## src/rtl/seg_pkg.sv

```systemverilog
// Shared constants and the leading-zero mask helper for the 7-segment scan driver.
package seg_pkg;

    localparam int unsigned DIGIT_W    = 4;
    localparam logic [DIGIT_W-1:0] BLANK_CODE = 4'hF;
    localparam int unsigned MAX_DIGITS = 32;

    typedef logic [DIGIT_W*MAX_DIGITS-1:0] code_vec_t;
    typedef logic [MAX_DIGITS-1:0]         mask_vec_t;

    // Walks down from the top digit; a digit is dark while everything at or above it
    // is a zero without a decimal point. Digit 0 is never included.
    function automatic mask_vec_t lz_mask(input code_vec_t codes, input mask_vec_t dp,
                                          input int unsigned n, input logic en);
        mask_vec_t m;
        logic      zero_run;
        m        = '0;
        zero_run = 1'b1;
        for (int unsigned i = 0; i < MAX_DIGITS; i++) begin
            if (i + 1 < n) begin
                zero_run = zero_run && (codes[DIGIT_W*(n-1-i) +: DIGIT_W] == '0) && !dp[n-1-i];
                m[n-1-i] = zero_run && en;
            end
        end
        return m;
    endfunction

endpackage

```

## src/rtl/seg_scan_if.sv

```systemverilog
// Load-side frame bus and display-side scan outputs of seg_scan.
interface seg_scan_if #(
    parameter int unsigned DIGITS = 8
);
    import seg_pkg::*;

    logic                        load;
    logic [DIGIT_W*DIGITS-1:0]   digits_in;
    logic [DIGITS-1:0]           dp_in_mask;
    logic [DIGITS-1:0]           blank_mask;
    logic [DIGITS-1:0]           blink_mask;
    logic [DIGIT_W-1:0]          num;
    logic                        dp;
    logic [DIGITS-1:0]           digit_sel;
    logic                        frame_start;

    modport master (
        output load, digits_in, dp_in_mask, blank_mask, blink_mask,
        input  num, dp, digit_sel, frame_start
    );

    modport slave (
        input  load, digits_in, dp_in_mask, blank_mask, blink_mask,
        output num, dp, digit_sel, frame_start
    );

endinterface

```

## src/rtl/seg_tick_gen.sv

```systemverilog
// Free-running prescaler producing a one-cycle tick every SCAN_DIV clocks.
module seg_tick_gen #(
    parameter int unsigned SCAN_DIV = 1000
) (
    input  logic clk,
    input  logic rst_n,
    output logic tick
);

    localparam int unsigned CW = $clog2(SCAN_DIV);
    localparam logic [CW-1:0] CNT_LAST = CW'(SCAN_DIV - 1);

    logic [CW-1:0] cnt_q, cnt_d;

    always_comb begin
        tick  = (cnt_q == CNT_LAST);
        cnt_d = tick ? '0 : cnt_q + 1'b1;
    end

    always_ff @(posedge clk or negedge rst_n) begin
        if (!rst_n) cnt_q <= '0;
        else        cnt_q <= cnt_d;
    end

endmodule

```

## src/rtl/seg_scan.sv

```systemverilog
// Time-multiplexed 7-segment scan driver with double-buffered frames,
// leading-zero suppression, per-digit blanking and blink.
module seg_scan
    import seg_pkg::*;
#(
    parameter int unsigned DIGITS       = 8,
    parameter int unsigned SCAN_DIV     = 1000,
    parameter int unsigned BLINK_FRAMES = 250,
    parameter int unsigned LZ_BLANK     = 1
) (
    input  logic       clk,
    input  logic       rst_n,
    seg_scan_if.slave  bus
);

    localparam int unsigned IDX_W = (DIGITS > 1) ? $clog2(DIGITS) : 1;
    localparam int unsigned BC_W  = $clog2(BLINK_FRAMES + 1);
    localparam int unsigned CODE_W = DIGIT_W * DIGITS;
    localparam logic [IDX_W-1:0] LAST_IDX   = IDX_W'(DIGITS - 1);
    localparam logic [BC_W-1:0]  BLINK_LAST = BC_W'(BLINK_FRAMES - 1);

    logic tick;

    seg_tick_gen #(.SCAN_DIV(SCAN_DIV)) u_tick (
        .clk   (clk),
        .rst_n (rst_n),
        .tick  (tick)
    );

    logic [IDX_W-1:0]   idx_q, idx_d;
    logic               dead_q, dead_d;
    logic [CODE_W-1:0]  pend_code_q, pend_code_d;
    logic [DIGITS-1:0]  pend_dp_q, pend_dp_d;
    logic [DIGITS-1:0]  pend_blank_q, pend_blank_d;
    logic [DIGITS-1:0]  pend_blink_q, pend_blink_d;
    logic               pend_valid_q, pend_valid_d;
    logic [CODE_W-1:0]  act_code_q, act_code_d;
    logic [DIGITS-1:0]  act_dp_q, act_dp_d;
    logic [DIGITS-1:0]  act_blank_q, act_blank_d;
    logic [DIGITS-1:0]  act_blink_q, act_blink_d;
    logic [DIGITS-1:0]  act_lz_q, act_lz_d;
    logic [BC_W-1:0]    blink_cnt_q, blink_cnt_d;
    logic               blink_phase_q, blink_phase_d;
    logic [DIGIT_W-1:0] num_q, num_d;
    logic               dp_q, dp_d;
    logic [DIGITS-1:0]  sel_q, sel_d;
    logic               fs_q, fs_d;

    logic               wrap;
    logic               eff_blank;
    logic [CODE_W-1:0]  src_code;
    logic [DIGITS-1:0]  src_dp;

    always_comb begin
        idx_d         = idx_q;
        dead_d        = tick;
        pend_code_d   = pend_code_q;
        pend_dp_d     = pend_dp_q;
        pend_blank_d  = pend_blank_q;
        pend_blink_d  = pend_blink_q;
        pend_valid_d  = pend_valid_q;
        act_code_d    = act_code_q;
        act_dp_d      = act_dp_q;
        act_blank_d   = act_blank_q;
        act_blink_d   = act_blink_q;
        act_lz_d      = act_lz_q;
        blink_cnt_d   = blink_cnt_q;
        blink_phase_d = blink_phase_q;
        num_d         = BLANK_CODE;
        dp_d          = 1'b0;
        sel_d         = '1;
        fs_d          = 1'b0;
        eff_blank     = 1'b0;

        wrap     = tick && (idx_q == LAST_IDX);
        src_code = bus.load ? bus.digits_in  : pend_code_q;
        src_dp   = bus.load ? bus.dp_in_mask : pend_dp_q;

        if (tick) idx_d = wrap ? '0 : idx_q + 1'b1;

        if (bus.load) begin
            pend_code_d  = bus.digits_in;
            pend_dp_d    = bus.dp_in_mask;
            pend_blank_d = bus.blank_mask;
            pend_blink_d = bus.blink_mask;
            pend_valid_d = 1'b1;
        end

        // A load landing on the wrap tick bypasses the pending buffer straight into the frame.
        if (wrap) begin
            if (bus.load || pend_valid_q) begin
                act_code_d  = src_code;
                act_dp_d    = src_dp;
                act_blank_d = bus.load ? bus.blank_mask : pend_blank_q;
                act_blink_d = bus.load ? bus.blink_mask : pend_blink_q;
                act_lz_d    = DIGITS'(lz_mask(code_vec_t'(src_code), mask_vec_t'(src_dp),
                                              DIGITS, LZ_BLANK != 0));
            end
            pend_valid_d = 1'b0;
            if (blink_cnt_q == BLINK_LAST) begin
                blink_cnt_d   = '0;
                blink_phase_d = ~blink_phase_q;
            end else begin
                blink_cnt_d   = blink_cnt_q + 1'b1;
            end
        end

        // The cycle after a tick is dead time; otherwise present the current slot.
        if (!tick) begin
            eff_blank = act_blank_q[idx_q] | (act_blink_q[idx_q] & blink_phase_q) | act_lz_q[idx_q];
            num_d     = eff_blank ? BLANK_CODE : act_code_q[idx_q*DIGIT_W +: DIGIT_W];
            dp_d      = act_dp_q[idx_q] & ~eff_blank;
            for (int unsigned i = 0; i < DIGITS; i++) begin
                sel_d[i] = (IDX_W'(i) != idx_q);
            end
            fs_d      = dead_q && (idx_q == '0);
        end
    end

    always_ff @(posedge clk or negedge rst_n) begin
        if (!rst_n) begin
            idx_q         <= '0;
            dead_q        <= 1'b1;
            pend_code_q   <= '1;
            pend_dp_q     <= '0;
            pend_blank_q  <= '0;
            pend_blink_q  <= '0;
            pend_valid_q  <= 1'b0;
            act_code_q    <= '1;
            act_dp_q      <= '0;
            act_blank_q   <= '0;
            act_blink_q   <= '0;
            act_lz_q      <= '0;
            blink_cnt_q   <= '0;
            blink_phase_q <= 1'b0;
            num_q         <= BLANK_CODE;
            dp_q          <= 1'b0;
            sel_q         <= '1;
            fs_q          <= 1'b0;
        end else begin
            idx_q         <= idx_d;
            dead_q        <= dead_d;
            pend_code_q   <= pend_code_d;
            pend_dp_q     <= pend_dp_d;
            pend_blank_q  <= pend_blank_d;
            pend_blink_q  <= pend_blink_d;
            pend_valid_q  <= pend_valid_d;
            act_code_q    <= act_code_d;
            act_dp_q      <= act_dp_d;
            act_blank_q   <= act_blank_d;
            act_blink_q   <= act_blink_d;
            act_lz_q      <= act_lz_d;
            blink_cnt_q   <= blink_cnt_d;
            blink_phase_q <= blink_phase_d;
            num_q         <= num_d;
            dp_q          <= dp_d;
            sel_q         <= sel_d;
            fs_q          <= fs_d;
        end
    end

    assign bus.num         = num_q;
    assign bus.dp          = dp_q;
    assign bus.digit_sel   = sel_q;
    assign bus.frame_start = fs_q;

endmodule

```

## src/flat_wrapper.sv

```systemverilog
// flat-port wrapper written by rule: the top's interface ports become plain ports
module seg_scan_flat import seg_pkg::*;
#(
    parameter int unsigned DIGITS       = 8,
    parameter int unsigned SCAN_DIV     = 1000,
    parameter int unsigned BLINK_FRAMES = 250,
    parameter int unsigned LZ_BLANK     = 1
)
  (clk, rst_n, bus_load, bus_digits_in, bus_dp_in_mask, bus_blank_mask, bus_blink_mask, bus_num, bus_dp, bus_digit_sel, bus_frame_start);
  seg_scan_if #(.DIGITS(DIGITS)) bus_i ();
  input  logic clk;
  input  logic rst_n;
  input wire logic [$bits(bus_i.load)-1:0] bus_load;
  input wire logic [$bits(bus_i.digits_in)-1:0] bus_digits_in;
  input wire logic [$bits(bus_i.dp_in_mask)-1:0] bus_dp_in_mask;
  input wire logic [$bits(bus_i.blank_mask)-1:0] bus_blank_mask;
  input wire logic [$bits(bus_i.blink_mask)-1:0] bus_blink_mask;
  output wire logic [$bits(bus_i.num)-1:0] bus_num;
  output wire logic [$bits(bus_i.dp)-1:0] bus_dp;
  output wire logic [$bits(bus_i.digit_sel)-1:0] bus_digit_sel;
  output wire logic [$bits(bus_i.frame_start)-1:0] bus_frame_start;
  assign bus_i.load = bus_load;
  assign bus_i.digits_in = bus_digits_in;
  assign bus_i.dp_in_mask = bus_dp_in_mask;
  assign bus_i.blank_mask = bus_blank_mask;
  assign bus_i.blink_mask = bus_blink_mask;
  assign bus_num = bus_i.num;
  assign bus_dp = bus_i.dp;
  assign bus_digit_sel = bus_i.digit_sel;
  assign bus_frame_start = bus_i.frame_start;
  seg_scan #(.DIGITS(DIGITS), .SCAN_DIV(SCAN_DIV), .BLINK_FRAMES(BLINK_FRAMES), .LZ_BLANK(LZ_BLANK)) u_core (.clk(clk), .rst_n(rst_n), .bus(bus_i));
endmodule
```

## config.mk

```make
export PLATFORM = ihp-sg13g2
export DESIGN_NAME = seg_scan_flat
export DESIGN_NICKNAME = d
export VERILOG_FILES = /design/src/rtl/seg_pkg.sv /design/src/rtl/seg_scan_if.sv /design/src/rtl/seg_tick_gen.sv /design/src/rtl/seg_scan.sv /design/src/flat_wrapper.sv
export SDC_FILE = /design/constraint.sdc
export NUM_CORES = 1
export LEC_CHECK = 0
export BUFFER_PORTS_ARGS = -buffer_cell sg13g2_buf_2
export CAP_MARGIN = 20
export CORE_MARGIN = 24
export CORE_UTILIZATION = 58
export DETAILED_ROUTE_END_ITERATION = 6
export PLACE_DENSITY = 0.83
export SLEW_MARGIN = 10
export SYNTH_ARGS = -nofsm -noshare
export SYNTH_HDL_FRONTEND = slang
export SYNTH_SLANG_ARGS = --single-unit
```

## constraint.sdc

```tcl
create_clock -name clk -period 1.83 [get_ports clk]
set_clock_uncertainty 0.15 [all_clocks]
set_input_delay 0.183 -clock clk [delete_from_list [all_inputs] [get_ports clk]]
set_output_delay 0.183 -clock clk [all_outputs]
set_load 0.005 [all_outputs]
```

==> results.sh, run 1 <==
export IMPL_hold_viol_final=0
export IMPL_antenna_cells=0
export IMPL_grt_pass1_vias=5159
export IMPL_numCtsBuffers=49
export IMPL_pwr_density_cell_mw_per_mm2=557
export IMPL_postSynthRegisterBits=157
export IMPL_clock_fmax_mhz=600
export IMPL_grt_setup_unrepaired="no"
export IMPL_postRouteAntennaNets=0
export IMPL_path_cells="nand3_1 -> nor4_2 -> nand4_1 -> buf_4 -> buf_4 -> buf_1 -> mux2_1"
export IMPL_slowest_delay_ps=260
export IMPL_yosysWarnings=1
export IMPL_fin_setup_tns_ps=0
export IMPL_worstReg2RegStart="u_core.u_tick.cnt_q[6]"
export IMPL_nWellTaps=0
export IMPL_synth_area_leader_cell="dfrbpq_1"
export IMPL_drive_above_1_share=0.183
export IMPL_setup_violations=0
export IMPL_clk_latency_ps=370
export IMPL_gp_congestion=0.511
export IMPL_hp_class="in -> async"
export IMPL_wl_mm=23.5
export IMPL_antenna_found_initial=0
export IMPL_numPortBuffers=72
export IMPL_core_area_mm2=0.0211
export IMPL_p_leak_nw=479
export IMPL_ff2ff_path_depth=7
export IMPL_postCtsSetupBuffers=0
export IMPL_final_common_cell="dfrbpq_1"
export IMPL_netSwitchingPower_w=0.00133
export IMPL_crit_slowest_cell="nor4_2"
export IMPL_synth_cell_types=33
export IMPL_vias_per_cell=6.37
export IMPL_crit_path_start="u_core.u_tick.cnt_q[6]"
export IMPL_grt_max_degree=17
export IMPL_vdd_drop_max_uv=16200
export IMPL_rows=38
export IMPL_p_seq_frac=0.538
export IMPL_dp_cells=658
export IMPL_switching_share=0.150
export IMPL_clock_power_share=0.421
export IMPL_cts_hold_buf=59
export IMPL_syn_num_nets=612
export IMPL_fin_cells=769
export IMPL_grt_use_total=0.0831
export IMPL_wl_metal2_mm=13.1
export IMPL_dr_wl_metal4_mm=1.07
export IMPL_vias=4895
export IMPL_routed_wl_metal3_mm=9.33
export IMPL_ctsResizeCount=0
export IMPL_crit_top_cell="buf_4"
export IMPL_p_int_w=0.00752
export IMPL_grt_overflow=0
export IMPL_post_route_period_util=0.911
export IMPL_final_cell_mix="dfrbpq_1, mux2_1, buf_2"
export IMPL_synth_top_cell_area_share=0.611
export IMPL_syn_inst=553
export IMPL_areaGrowthSynthToFinish_pct=26.3
export IMPL_worstPathRequired_ps=1920
export IMPL_crit_fanout=8
export IMPL_synthesis_area_mm2=0.0126
export IMPL_maxCapViolCount=0
export IMPL_wl_per_cell_um=30.5
export IMPL_drt_iter0_markers=373
export IMPL_route_detailed_drc=0
export IMPL_clockBufferDepth=3
export IMPL_critPathCaptureType="flop"
export IMPL_nets=827
export IMPL_cts_tree="done"
export IMPL_finalMaxSlewViolations=0
export IMPL_fp_dieW_um=195
export IMPL_fp_dieArea_mm2=0.0381
export IMPL_ys_seq_area_frac=0.611
export IMPL_design_area_mm2=0.0159
export IMPL_violations="fanout limit"
export IMPL_clock_root_buffer="buf_8"
export IMPL_startpoint_type="flop"
export IMPL_io_pin_count=73
export IMPL_place_area_mm2=0.0134
export IMPL_syn_avg_cell_area_um2=22.8
export IMPL_first_pass_iters=4
export IMPL_ys_top_cells_by_area="dfrbpq_1, mux2_1, mux4_1"
export IMPL_fillers=752
export IMPL_drv_fanout=1
export IMPL_slew_headroom=0.877
export IMPL_hpwl_mm=15.9
export IMPL_p_comb_frac=0.041
export IMPL_cts_htree_levels=5
export IMPL_initial_utilization=0.596
export IMPL_outcome="complete, but fails checks"
export IMPL_grt_pass1_wl_mm=36.2
export IMPL_floorplan_die_height_um=195
export IMPL_crit_type="reg -> reg"
export IMPL_arrival_ps=1760
export IMPL_cts_sinks=157
export IMPL_reg2reg_slack_ps=160
export IMPL_worst_slew_pin_slew_ps=310
export IMPL_clk_pin_slew_worst_paths_ps=30
export IMPL_period_needed_ps=1670
==> flip-flops by register name (all words and copies together) (netlist names), 3 cells and up <==
name	flops
u_core.act_code_q	32
u_core.pend_code_q	32
u_core.u_tick.cnt_q	10
u_core.act_blank_q	8
u_core.act_blink_q	8
u_core.act_dp_q	8
u_core.blink_cnt_q	8
u_core.bus.digit_sel	8
u_core.pend_blank_q	8
u_core.pend_blink_q	8
u_core.pend_dp_q	8
u_core.act_lz_q	7
u_core.bus.num	4
u_core.idx_q	3
==> per-stage QoR <==
stage | hold slack, ps | power [W] | setup WS (ps) | util
detailed placement | 77.5 | 0.00507 | 200 | 0.635
global route | 52.0 | 0.00906 | 15.7 | 0.753
finish | 54.3 | 0.00885 | 162 | 0.753
CTS | 49.6 | 0.00885 | 161 | 0.753
floorplan | 64.4 | 0.00492 | 505 | -
global placement | 71.6 | 0.00505 | 251 | 0.635
==> critical path, delay by kind of cell (launching register included) <==
family,cells,cell delay (ps)
buf+inv,3,420
flops,1,210
mux,1,190
simple gates,3,570
==> cell families (layout without fill, tap and decap cells) <==
group,count (synthesis),after routing,share of synthesized area
flip-flops,157,157,0.611
AND/OR/NAND/NOR,150,150,0.111
multiplexers,113,113,0.179
buffers and inverters,75,291,0.0473
AO/OA/AOI/OAI,44,44,0.0359
XOR/XNOR,14,14,0.0162
==> path summary, 6_finish.rpt <==
check / end
min reg2reg: u_core.bus.frame_start
max in group asynchronous: u_core.act_code_q[1]
max: u_core.act_code_q[30]
min in group clk: u_core.act_code_q[28]
max reg2reg: u_core.act_code_q[30]
min: u_core.pend_code_q[20]
==> layout make-up <==
cell class	instances	area, um^2	share of cell area
Sequential cell	157	7690	0.484
Multi-Input combinational cell	321	4300	0.270
Timing Repair Buffer	195	2140	0.135
Clock buffer	49	1500	0.0947
Inverter	44	241	0.0152
Clock inverter	3	16.3	0.00103
==> cell usage after synthesis (all sizes together) <==
cell / n
nand3: 10
o21ai: 14
nor3: 17
buf: 31
dfrbpq: 157
or4: 3
nor2: 29
xnor2: 9
and2: 5
mux4: 10
mux2: 103
a21oi: 12
xor2: 5
or2: 7
inv: 44
nand2b: 20
or3: 1
and3: 2
a221oi: 2
and4: 3
nor4: 7
nand3b: 4
nand2: 17
nor2b: 19
nand4: 6
a22oi: 9
a21o: 7
==> power by group through the flow <==
stage          combinational [W]  sequential [W]  clock (W)
2_1_floorplan           0.000132         0.00479          0
3_3_place_gp            0.000265         0.00479          0
3_5_place_dp            0.000273         0.00479          0
4_1_cts                 0.000358         0.00476    0.00373
5_1_grt                 0.000391         0.00476    0.00391
6_report                0.000362         0.00476    0.00373
==> per-layer routing <==
layer	vias up	GRT usage	share of wire
Metal4	0	0.00287	0.045
Metal1	2470	-	-
Metal3	159	0.121	0.40
Metal2	2266	0.221	0.56
Metal5	-	0	0
Power figures use the tool's default switching activity.
==> run 2, diff against run 1 <==
- CORE_UTILIZATION: 58 -> 62
- PLACE_DENSITY: 0.83 -> 0.88
- clock period: 1.83 -> 2.1 ns (I/O delays scaled with it)
==> run 2 against run 1 <==
  * Largest cell class unchanged
  * Sequential share of layout area is 0.23 points higher
  * Global-route usage is 1.5 points higher
  * Largest power group unchanged
  * Die area is 4.9% lower
  * The flow still finishes with violations (fanout limit)
==> results.sh, run 2 (synthesis gave the netlist of run 1 again) <==
export IMPL_outcome="complete, but fails checks"
export IMPL_violations="fanout limit"
export IMPL_floorplan_die_height_um=190
export IMPL_final_common_cell="dfrbpq_1"
export IMPL_crit_slowest_cell="nor4_2"
export IMPL_grt_pass1_vias=5521
export IMPL_postCtsSetupBuffers=0
export IMPL_path_cells="nand3_1 -> nor4_2 -> nand4_1 -> buf_1 -> buf_1 -> buf_1 -> nor2_1 -> a21oi_1"
export IMPL_numCtsBuffers=49
export IMPL_design_area_mm2=0.0158
export IMPL_clockBufferDepth=3
export IMPL_grt_max_degree=17
export IMPL_dp_cells=659
export IMPL_finalMaxSlewViolations=0
export IMPL_worstReg2RegStart="u_core.u_tick.cnt_q[6]"
export IMPL_arrival_ps=2020
export IMPL_hpwl_mm=16.0
export IMPL_clock_root_buffer="buf_8"
export IMPL_fp_dieW_um=190
export IMPL_fp_dieArea_mm2=0.0363
export IMPL_wl_metal2_mm=14.3
export IMPL_min_path_cells=3
export IMPL_drv_fanout=1
export IMPL_worstPathRequired_ps=2180
export IMPL_grt_pass1_wl_mm=40.5
export IMPL_postRouteAntennaNets=0
export IMPL_slew_headroom=0.860
export IMPL_wl_mm=26.3
export IMPL_slowest_delay_ps=220
export IMPL_ff2ff_path_depth=8
export IMPL_areaGrowthSynthToFinish_pct=25.7
export IMPL_final_cell_mix="dfrbpq_1, mux2_1, buf_2"
export IMPL_multi_input_area_mm2=0.00430
export IMPL_numPortBuffers=72
export IMPL_cts_htree_levels=5
export IMPL_p_seq_frac=0.535
export IMPL_switching_share=0.155
export IMPL_fin_setup_tns_ps=0
export IMPL_pwr_density_cell_mw_per_mm2=490
export IMPL_hold_viol_final=0
export IMPL_r2r_end="u_core.act_blink_q[0]"
export IMPL_vias_per_cell=6.79
export IMPL_wl_per_cell_um=34.3
export IMPL_clock_power_share=0.424
export IMPL_routed_wl_metal3_mm=10.3
export IMPL_netSwitchingPower_w=0.00120
export IMPL_antenna_found_initial=0
export IMPL_grt_use_total=0.0986
export IMPL_crit_path_start="u_core.u_tick.cnt_q[6]"
export IMPL_place_area_mm2=0.0134
export IMPL_cts_tree="done"
export IMPL_nets=826
export IMPL_grt_setup_unrepaired="no"
export IMPL_drt_iter0_markers=347
export IMPL_maxCapViolCount=0
export IMPL_nWellTaps=0
export IMPL_p_comb_frac=0.041
export IMPL_drive_above_1_share=0.167
export IMPL_clock_fmax_mhz=516
export IMPL_critPathCaptureType="flop"
export IMPL_gp_congestion=0.515
export IMPL_dr_wl_metal4_mm=1.75
export IMPL_vias=5218
export IMPL_period_needed_ps=1940
export IMPL_first_pass_iters=4
export IMPL_initial_utilization=0.633
export IMPL_hp_class="in -> reg"
export IMPL_fin_cells=768
export IMPL_crit_top_cell="buf_1"
export IMPL_grt_overflow=0
export IMPL_route_detailed_drc=0
export IMPL_reg_largest_list="u_core.act_code_q: 32 flops, u_core.pend_code_q: 32 flops, u_core.u_tick.cnt_q: 10 flops"
export IMPL_rows=37
export IMPL_clk_latency_ps=370
export IMPL_ff_latch_area_mm2=0.00769
export IMPL_setup_violations=0
export IMPL_ctsResizeCount=0
export IMPL_core_area_mm2=0.0199
export IMPL_vdd_drop_max_uv=5510
export IMPL_worst_slew_pin_slew_ps=352
export IMPL_crit_type="reg -> reg"
export IMPL_clk_pin_slew_worst_paths_ps=30
export IMPL_p_int_w=0.00655
export IMPL_io_pin_count=73
export IMPL_fillers=607
export IMPL_cts_sinks=157
export IMPL_crit_fanout=8
export IMPL_p_leak_nw=415
export IMPL_post_route_period_util=0.923
export IMPL_reg2reg_slack_ps=160
export IMPL_startpoint_type="flop"
export IMPL_antenna_cells=0
export IMPL_crit_end="u_core.act_blink_q[0]"
==> run 2: what timing repair did <==
item	4_1_cts	5_1_grt
hold buffers	57	0
hold endpoints to repair	62	0
endpoints found under the setup margin	0	0
==> run 2: power groups by stage <==
stage | registers (W) | logic (W) | clock network, W
after detailed placement | 0.00418 | 0.000233 | 0
after global placement | 0.00417 | 0.000224 | 0
final | 0.00415 | 0.000315 | 0.00329
after CTS | 0.00415 | 0.000304 | 0.00325
after floorplan | 0.00417 | 0.000115 | 0
after global routing | 0.00415 | 0.000337 | 0.00342
==> run 2: area by class of cell <==
class,instances,share of cell area
Multi-Input combinational cell,321,0.272
Inverter,44,0.0153
Clock inverter,3,0.00103
Clock buffer,49,0.0951
Timing Repair Buffer,194,0.131
Sequential cell,157,0.486
==> run 2: through the flow <==
stage               total power [W]  worst slack (ps)  utilization  hold WS, ps
floorplan                   0.00429               769            -         64.4
global placement            0.00440               411        0.672         73.8
detailed placement          0.00441               345        0.672         76.0
CTS                         0.00770               251        0.796         60.0
global route                0.00791              70.8        0.796         72.1
finish                      0.00775               161        0.796         72.7
==> run 2: critical path: cells and delay by family (launching register included) <==
family                 cells  cell delay [ps]
flip-flops                 1              210
AND/OR/NAND/NOR            4              760
AO/OA/AOI/OAI              1               60
buffers and inverters      3              620
==> run 2: worst min-delay path by stage <==
stage	from	to	slack, ps
floorplan	u_core.dead_q	u_core.bus.frame_start	60
global placement	u_core.dead_q	u_core.bus.frame_start	70
detailed placement	u_core.dead_q	u_core.bus.frame_start	80
CTS	bus_load	u_core.pend_code_q[27]	60
global route	bus_load	u_core.pend_code_q[27]	70
finish	bus_load	u_core.pend_code_q[27]	70
==> run 2: routing by layer <==
layer   vias to the layer above  part of all wire  global-route usage
Metal1                     2462                 -                   -
Metal2                     2542              0.54               0.267
Metal3                      214              0.39               0.134
Metal4                        0             0.066             0.00948
Metal5                        -                 0                   0
==> run 3, diff against run 2 <==
- ABC_AREA: default -> 1
==> run 3 against run 2 <==
  * The flow still finishes with violations (fanout limit)
  * Via count increased by 14%
  * Synthesized area shrank 2.5%
  * Sequential power fell by 2%
  * Final area down 1.9%
  * Critical path depth rose by 4
  * Sequential share of layout area increased by 0.96 points
  * Clock-buffer cell count did not move
  * Worst hold slack worse by 63 ps
  * Cell count grew 16%
  * Largest cell class unchanged
==> results.sh, run 3 <==
export IMPL_outcome="complete, but fails checks"
export IMPL_violations="fanout limit"
export IMPL_ys_top_cells_by_area="dfrbpq_1, mux2_1, nor2_1"
export IMPL_startpoint_type="input port"
export IMPL_ctsResizeCount=0
export IMPL_worst_slew_pin_slew_ps=334
export IMPL_netlist_top_cells_count="dfrbpq_1, inv_1, nor2_1"
export IMPL_setup_violations=0
export IMPL_drt_iter0_markers=533
export IMPL_cts_hold_buf=56
export IMPL_crit_fanout=4
export IMPL_reg_largest_list="u_core.act_code_q: 32 flops, u_core.pend_code_q: 32 flops, u_core.u_tick.cnt_q: 10 flops"
export IMPL_core_area_mm2=0.0191
export IMPL_io_pin_count=73
export IMPL_wl_per_cell_um=32.3
export IMPL_fin_setup_tns_ps=0
export IMPL_fp_dieW_um=189
export IMPL_postRouteAntennaNets=0
export IMPL_cts_htree_levels=5
export IMPL_synth_top_cell_area_share=0.627
export IMPL_vdd_drop_max_uv=5550
export IMPL_synthesis_area_mm2=0.0123
export IMPL_wl_mm=28.7
export IMPL_period_needed_ps=2000
export IMPL_cts_tree="done"
export IMPL_hold_path_startpoint="bus_dp_in_mask[2]"
export IMPL_syn_inst=668
export IMPL_vias=5929
export IMPL_arrival_ps=2070
export IMPL_grt_setup_unrepaired="no"
export IMPL_hold_viol_final=0
export IMPL_worstReg2RegStart="u_core.u_tick.cnt_q[4]"
export IMPL_clk_latency_ps=370
export IMPL_nets=946
export IMPL_clock_root_buffer="buf_8"
export IMPL_cts_sinks=157
export IMPL_antenna_cells=0
export IMPL_maxCapViolCount=0
export IMPL_drive_above_1_share=0.154
export IMPL_min_path_cells=4
export IMPL_worstPathRequired_ps=2170
export IMPL_ys_flop_type="dfrbpq_1"
export IMPL_antenna_found_initial=0
export IMPL_reg2reg_slack_ps=190
export IMPL_dp_cells=780
export IMPL_slew_headroom=0.867
export IMPL_syn_avg_cell_area_um2=18.4
export IMPL_postSynthRegisterBits=157
export IMPL_numCtsBuffers=49
export IMPL_clockBufferDepth=3
export IMPL_syn_num_nets=727
export IMPL_clock_fmax_mhz=501
export IMPL_finalMaxSlewViolations=0
export IMPL_initial_utilization=0.641
export IMPL_synth_most_common_cell="dfrbpq_1"
export IMPL_yosysWarnings=1
export IMPL_p_leak_nw=383
export IMPL_vias_per_cell=6.68
export IMPL_post_route_period_util=0.951
export IMPL_rows=36
export IMPL_grt_use_total=0.109
export IMPL_nWellTaps=0
export IMPL_hp_class="in -> reg"
export IMPL_synth_area_leader_cell="dfrbpq_1"
export IMPL_grt_overflow=0
export IMPL_route_detailed_drc=0
export IMPL_drv_fanout=1
export IMPL_pwr_density_cell_mw_per_mm2=494
export IMPL_numPortBuffers=72
export IMPL_crit_slowest_cell="dlygate4sd3_1"
export IMPL_postCtsSetupBuffers=0
export IMPL_grt_pass1_vias=5973
export IMPL_ff2ff_path_depth=11
export IMPL_fp_dieArea_mm2=0.0356
export IMPL_grt_pass1_wl_mm=44.3
export IMPL_critPathCaptureType="flop"
export IMPL_slowest_delay_ps=370
export IMPL_final_cell_mix="dfrbpq_1, inv_1, nor2_1"
export IMPL_final_common_cell="dfrbpq_1"
export IMPL_clk_pin_slew_worst_paths_ps=30
export IMPL_crit_type="in -> reg"
export IMPL_gp_congestion=0.519
export IMPL_crit_top_cell="nand2_1"
export IMPL_ys_seq_area_frac=0.627
export IMPL_final_core_util=0.810
export IMPL_floorplan_die_height_um=189
export IMPL_hpwl_mm=17.0
export IMPL_areaGrowthSynthToFinish_pct=26.4
export IMPL_hold_end="u_core.pend_dp_q[2]"
export IMPL_grt_max_degree=17
export IMPL_first_pass_iters=5
export IMPL_holdWs_ps=9.39
export IMPL_fin_cells=888
export IMPL_path_cells="dlygate4sd3_1 -> buf_2 -> nand2_1 -> dlygate4sd3_1 -> o21ai_1 -> inv_1 -> nand2_1 -> nor2_1 -> nand2_1 -> nor3_2 -> nand3_1 -> o21ai_1"
export IMPL_synth_cell_types=31
export IMPL_r2r_end="u_core.act_code_q[30]"
[run 3: how the worst max path moves through the flow]
| stage | endpoint | start | slack, ps |
|---|---|---|---|
| 2_1_floorplan | u_core.act_lz_q[1] | bus_load | 800 |
| 3_3_place_gp | u_core.act_lz_q[2] | bus_load | 390 |
| 3_5_place_dp | u_core.act_lz_q[1] | bus_load | 360 |
| 4_1_cts | u_core.act_lz_q[2] | bus_digits_in[31] | 260 |
| 5_1_grt | u_core.act_lz_q[2] | bus_digits_in[31] | 80 |
| 6_report | u_core.act_lz_q[2] | bus_digits_in[31] | 100 |
[run 3: kinds of logic (layout without fill, tap and decap cells)]
family / Yosys count / in the layout / synth area share
AND/OR/NAND/NOR: 223 / 223 / 0.144
buffers and inverters: 126 / 346 / 0.0746
flip-flops: 157 / 157 / 0.627
multiplexers: 37 / 37 / 0.0547
AO/OA/AOI/OAI: 117 / 117 / 0.0904
XOR/XNOR: 8 / 8 / 0.00947
[run 3: through the flow]
step           instance area [um^2]  total power (W)  setup WS, ps
2_1_floorplan                 12300          0.00419           800
3_3_place_gp                  13100          0.00429           392
3_5_place_dp                  13100          0.00431           361
4_1_cts                       15500          0.00762           263
5_1_grt                       15500          0.00782          79.4
6_report                      15500          0.00767           102
[run 3: where the power goes]
group,internal (W),switching [W],total [W]
clock,0.00226,0.00104,0.00330
combinational,0.000141,0.000160,0.000301
sequential,0.00404,0.0000212,0.00406
[run 3: cell type report]
type,count,area (um^2)
clock buffers,49,1500
multi-input cells,385,3660
flip-flops and latches,157,7690
inverters,98,537
repair buffers,196,2100
clock inverters,3,16.3
fillers,592,3630
[run 3: routing by layer]
| layer | up-vias | global-route usage | routed length, um |
|---|---|---|---|
| Metal1 | 2735 | - | - |
| Metal2 | 2792 | 0.289 | 14400 |
| Metal3 | 386 | 0.151 | 11400 |
| Metal4 | 16 | 0.0150 | 2790 |
| Metal5 | - | 0 | 88 |
[run 3: critical path: cells and delay by family]
family                 cells  cell delay [ps]
AO/OA/AOI/OAI              2              170
buffers and inverters      4              880
AND/OR/NAND/NOR            6              800
